--- config.mk ---
export PLATFORM = ihp-sg13g2
export DESIGN_NAME = seed_loader
export DESIGN_NICKNAME = d
export VERILOG_FILES = /design/src/rtl/seed_loader.sv
export SDC_FILE = /design/constraint.sdc
export NUM_CORES = 1
export LEC_CHECK = 0
export ABC_AREA = 1
export BUFFER_PORTS_ARGS = -buffer_cell sg13g2_buf_4
export CAP_MARGIN = 20
export CORE_MARGIN = 24
export CORE_UTILIZATION = 50
export DETAILED_ROUTE_END_ITERATION = 6
export PLACE_DENSITY = 0.78
export SLEW_MARGIN = 40
export SYNTH_ARGS = -nofsm -noshare
export SYNTH_HDL_FRONTEND = slang
export SYNTH_SLANG_ARGS = --single-unit
--- constraint.sdc ---
create_clock -name ph1 -period 1.79 [get_ports ph1]
set_clock_uncertainty 0.2 [all_clocks]
set_input_delay 0.179 -clock ph1 [delete_from_list [all_inputs] [get_ports ph1]]
set_output_delay 0.179 -clock ph1 [all_outputs]
set_load 0.03 [all_outputs]
--- src/rtl/seed_loader.sv ---
// Serial seed loader for the Game of Life core: shifts in a full board, optionally
// checks a trailing even-parity bit, then bursts one row per cycle into the state file.
// Latency: last bit (or parity bit) -> 2**REGBITS write cycles -> load_done -> idle;
// no backpressure: sin_valid gaps stall the shifter, and busy freezes generation stepping.
//
// Ports: ph1 clock; reset_n sync active-low reset; load_req starts a load from IDLE;
//   sin_valid/sin_data serial cell stream (row 0 first, column 0 / MSB first);
//   busy high outside IDLE; we/waddr/wdata row write port (addr/data zero when we=0);
//   load_done one-cycle pulse after the last row write; load_err sticky parity failure.
// Build option: define SEED_PARITY_EN to expect one trailing even-parity bit after the board.
module seed_loader #(
  parameter int WIDTH   = 8,
  parameter int REGBITS = 3
) (
  input  logic               ph1,
  input  logic               reset_n,
  input  logic               load_req,
  input  logic               sin_valid,
  input  logic               sin_data,
  output logic               busy,
  output logic               we,
  output logic [REGBITS-1:0] waddr,
  output logic [WIDTH-1:0]   wdata,
  output logic               load_done,
  output logic               load_err
);

  localparam int ROWS  = 2**REGBITS;
  localparam int NBITS = WIDTH * ROWS;
  localparam int CNTW  = $clog2(NBITS);
  localparam logic [CNTW-1:0]    LAST_BIT = CNTW'(NBITS - 1);
  localparam logic [REGBITS-1:0] LAST_ROW = REGBITS'(ROWS - 1);

  typedef enum logic [2:0] {IDLE, SHIFT, PARITY, WRITE, DONE} state_t;

  state_t             state_q, state_d;
  logic [CNTW-1:0]    cnt_q, cnt_d;
  logic               shift_en;
  logic [REGBITS-1:0] waddr_d;
  logic [WIDTH-1:0]   wdata_d;
  logic               we_d;

  // The board is one long shift chain threaded through the rows: the first bit
  // received ends up in rows_q[0][WIDTH-1] once all NBITS have arrived.
  logic [WIDTH-1:0]   rows_q  [ROWS];
  logic [WIDTH-1:0]   rows_nx [ROWS];

`ifdef SEED_PARITY_EN
  logic par_q, par_d;
  logic err_q, err_d;
`endif

  // Next-state logic.
  always_comb begin
    state_d  = state_q;
    cnt_d    = cnt_q;
    shift_en = 1'b0;
    waddr_d  = '0;
`ifdef SEED_PARITY_EN
    par_d    = par_q;
    err_d    = err_q;
`endif
    case (state_q)
      IDLE: begin
        if (load_req) begin
          state_d = SHIFT;
          cnt_d   = '0;
`ifdef SEED_PARITY_EN
          par_d   = 1'b0;
          err_d   = 1'b0;
`endif
        end
      end
      SHIFT: begin
        if (sin_valid) begin
          shift_en = 1'b1;
`ifdef SEED_PARITY_EN
          par_d    = par_q ^ sin_data;
`endif
          if (cnt_q == LAST_BIT) begin
`ifdef SEED_PARITY_EN
            state_d = PARITY;
`else
            state_d = WRITE;
`endif
          end else begin
            cnt_d = cnt_q + 1'b1;
          end
        end
      end
`ifdef SEED_PARITY_EN
      PARITY: begin
        if (sin_valid) begin
          if (par_q ^ sin_data) begin
            err_d   = 1'b1;
            state_d = IDLE;
          end else begin
            state_d = WRITE;
          end
        end
      end
`endif
      WRITE: begin
        // waddr doubles as the row counter; entry into WRITE always starts at row 0.
        if (waddr == LAST_ROW) state_d = DONE;
        else                   waddr_d = waddr + 1'b1;
      end
      DONE:    state_d = IDLE;
      default: state_d = IDLE;
    endcase
  end

  // Shifted view of the buffer; the write data is taken from it so that the
  // first row is correct on the same edge that accepts the final board bit.
  always_comb begin
    rows_nx = rows_q;
    if (shift_en) begin
      for (int r = 0; r < ROWS - 1; r++)
        rows_nx[r] = {rows_q[r][WIDTH-2:0], rows_q[r+1][WIDTH-1]};
      rows_nx[ROWS-1] = {rows_q[ROWS-1][WIDTH-2:0], sin_data};
    end
    we_d    = (state_d == WRITE);
    wdata_d = we_d ? rows_nx[waddr_d] : '0;
  end

  always_ff @(posedge ph1) begin
    if (!reset_n) begin
      state_q   <= IDLE;
      cnt_q     <= '0;
      busy      <= 1'b0;
      we        <= 1'b0;
      waddr     <= '0;
      wdata     <= '0;
      load_done <= 1'b0;
`ifdef SEED_PARITY_EN
      par_q     <= 1'b0;
      err_q     <= 1'b0;
`endif
    end else begin
      state_q   <= state_d;
      cnt_q     <= cnt_d;
      busy      <= (state_d != IDLE);
      we        <= we_d;
      waddr     <= waddr_d;
      wdata     <= wdata_d;
      load_done <= (state_d == DONE);
`ifdef SEED_PARITY_EN
      par_q     <= par_d;
      err_q     <= err_d;
`endif
    end
  end

  // Data-only storage; never written out unless a full board has been shifted in.
  always_ff @(posedge ph1) begin
    rows_q <= rows_nx;
  end

`ifdef SEED_PARITY_EN
  assign load_err = err_q;
`else
  assign load_err = 1'b0;
`endif

endmodule
==> results.json <==
{
  "status": "finished, violations left",
  "violations": "max-fanout violations",
  "cp_data_arrival_time_ns": 1.67,
  "wl_per_cell_um": 19.1,
  "endpoint_kind": "flop",
  "htreeDepth": 4,
  "ys_top_cells_by_count": "206 x nand2_1, 91 x nand3_1, 85 x dfrbpq_1",
  "cp_common_cell": "nand3_1",
  "drt_iter0_drc": 246,
  "powerDensity_nw_per_um2": 460,
  "cts_setup_buffers": 0,
  "viasPerCell": 5.12,
  "dpl.cell_count": 665,
  "row_count": 32,
  "cp_max_fo": 6,
  "nFillCells": 810,
  "io_buffer_count": 18,
  "placed_area_um2": 8690,
  "leakagePower_nw": 404,
  "cts_tree": "done",
  "hold_path_class": "flop to flop",
  "r2r_setup_slack_ns": 0.14,
  "drv_slew": 0,
  "clock_path_buffers": 2,
  "setup.worst_path.class": "flop to flop",
  "timing.fmax_ghz": 0.605,
  "pin_count": 20,
  "grt_overflow_total": 0,
  "grt_max_degree": 17,
  "drt-total-wl_mm": 13.3,
  "clock_sinks": 85,
  "vias": 3573,
  "grt_pass1_vias": 3702,
  "synthTopCellsByArea": "dfrbpq_1 54%, nand2_1 19%, nand3_1 11%, inv_1 4.8%, buf_2 1.8%",
  "dp_hpwl_mm": 10.5,
  "path_cells": "inv_1 > nand2_2 > nor2b_2 > nand3_1 > buf_2 > buf_1 > buf_1 > nand3_1 > nand3_1 > nand3_1 > nand2_1 > nor2b_1",
  "antenna_found_initial": 0,
  "r2r-start": "load_done",
  "drtPass1Iterations": 4,
  "min_from": "cnt_q[4]",
  "finalCritPeriodShare_pct": 92.4,
  "max-cap-violations": 0,
  "tap_cells": 0,
  "min_period_ns": 1.65,
  "finalHoldViolations": 0,
  "timing.hold.ws_ns": 0.0937,
  "diodes": 0,
  "ys_ff_latch": 85,
  "synth_cells": 546,
  "fin_util_pct": 61.5,
  "ys_types": 22,
  "die_x_um": 173,
  "die_h_um": 173,
  "ys_warn_count": 1,
  "place.gp.congestion": 0.460,
  "core_um2": 15000,
  "yosysSeqAreaShare_pct": 53.6,
  "startpoint_type": "flop",
  "regArea_um2": 4160,
  "finalSetupViolations": 0,
  "root_buffer": "buf_4",
  "dieArea_um2": 29800,
  "initial_core_util_pct": 51.7,
  "clock_latency_ns": 0.34,
  "hold_depth": 2,
  "ys.flop_type": "dfrbpq_1",
  "cts_made_buffers": 17,
  "fin_cells": 698,
  "max-vdd-ir-drop_mv": 13.9,
  "reg2reg_to": "wdata[7]",
  "fin_tns_setup_ns": 0,
  "slew_headroom_pct": 90.9,
  "syn_avg_cell_area_um2": 14.2,
  "grt_pass1_wl_mm": 21.7,
  "synth_top_area_share_pct": 53.6,
  "area_growth_pct": 19.0,
  "max_stage_delay_ns": 0.20,
  "critical_path_required_ns": 1.81,
  "crit_slowest_cell": "dfrbpq_1",
  "drive_gt1_share_pct": 8.45,
  "drtAntennaViolNets": 0,
  "drcViolationCount": 0,
  "fin_nets": 694,
  "tightest_slew_ns": 0.227,
  "yosysTopAreaCell": "dfrbpq_1",
  "hold_end": "cnt_q[4]",
  "syn-cell-area_um2": 7770,
  "stdcell_area_um2": 9240,
  "multiInputGateArea_um2": 2920,
  "grt_use_total_pct": 6.38,
  "cts.clk_slew.worst_paths_ns": 0.04,
  "fanout_violations": 1,
  "ff2ff_path_depth": 12,
  "yosys.cell_count.top_type": "nand2_1"
}
## cell usage in the layout (no fill, tap or decap), types with 3 or more instances in the layout
master and n:
nor2_1 7, nand2_2 3, nand2_1 206, buf_8 16, dfrbpq_1 85, nand2b_1 7
tiehi 85, buf_4 19, dlygate4sd3_1 5, inv_1 79, a21oi_1 11, o21ai_1 8
nand3_1 91, buf_1 35, nor3_1 7, nor3_2 3, nor2b_1 11, inv_2 5
buf_2 9
## worst max-delay path: cells and delay by family (launching register included)
kind / cells / cell delay [ns]
and+or+nand+nor: 8 / 0.66
buffers and inverters: 4 / 0.46
DFF: 1 / 0.20
## power breakdown
part           total (mW)  switching, mW  internal [mW]
Sequential           2.76         0.0474           2.71
Clock                1.20          0.506          0.693
Combinational       0.291          0.186          0.105
## metal layers
layer	share of wire, %	up-vias	GRT usage (%)	wire length [µm]
Metal5	0	-	0	0
Metal4	4.4	0	0.337	590
Metal3	39	76	9.07	5150
Metal2	57	1534	17.1	7590
Metal1	-	1963	-	-
## sequential cells by signal, indices dropped and copies added (netlist names)
register and flops:
busy 1, cnt_q 6, state_q 2, load_done 1, rows_q 64, wdata 8, waddr 3
## per-stage QoR
stage / setup WS [ns] / power [mW]
finish: 0.136 / 4.25
global route: -0.0155 / 4.40
CTS: 0.0847 / 4.27
detailed placement: 0.0987 / 3.07
global placement: 0.141 / 3.04
floorplan: 0.393 / 2.99
## how the worst max path moves through the flow
stage | from | endpoint | slack [ns] | cells past startpoint
3_3_place_gp | load_done | wdata[3] | 0.14 | 11
4_1_cts | load_done | wdata[3] | 0.08 | 11
3_5_place_dp | load_done | wdata[3] | 0.1 | 11
6_report | load_done | wdata[7] | 0.14 | 12
5_1_grt | load_done | wdata[6] | -0.02 | 12
2_1_floorplan | load_done | wdata[1] | 0.39 | 12
## timing repair
item,in CTS,in global routing
resized for setup,0,7
setup endpoints to repair,0,8
hold buffers,5,0
endpoints found under the hold margin,11,0
## cells by family after synthesis
family / count (synthesis) / share of synthesized area [%]
simple gates: 338 / 34.9
buf+inv: 100 / 8.71
compound gates: 21 / 2.59
flops: 85 / 53.6
other cells: 2 / 0.187
## cell type report
| cell class | count | area share (%) |
|---|---|---|
| sequential | 85 | 45.1 |
| inverter | 73 | 4.40 |
| clock inverter | 11 | 0.648 |
| timing repair buffer | 67 | 7.34 |
| multi-input combinational | 359 | 31.6 |
| clock buffer | 17 | 4.24 |
| tie | 86 | 6.75 |
No activity file was read; power rests on OpenSTA's default activity.
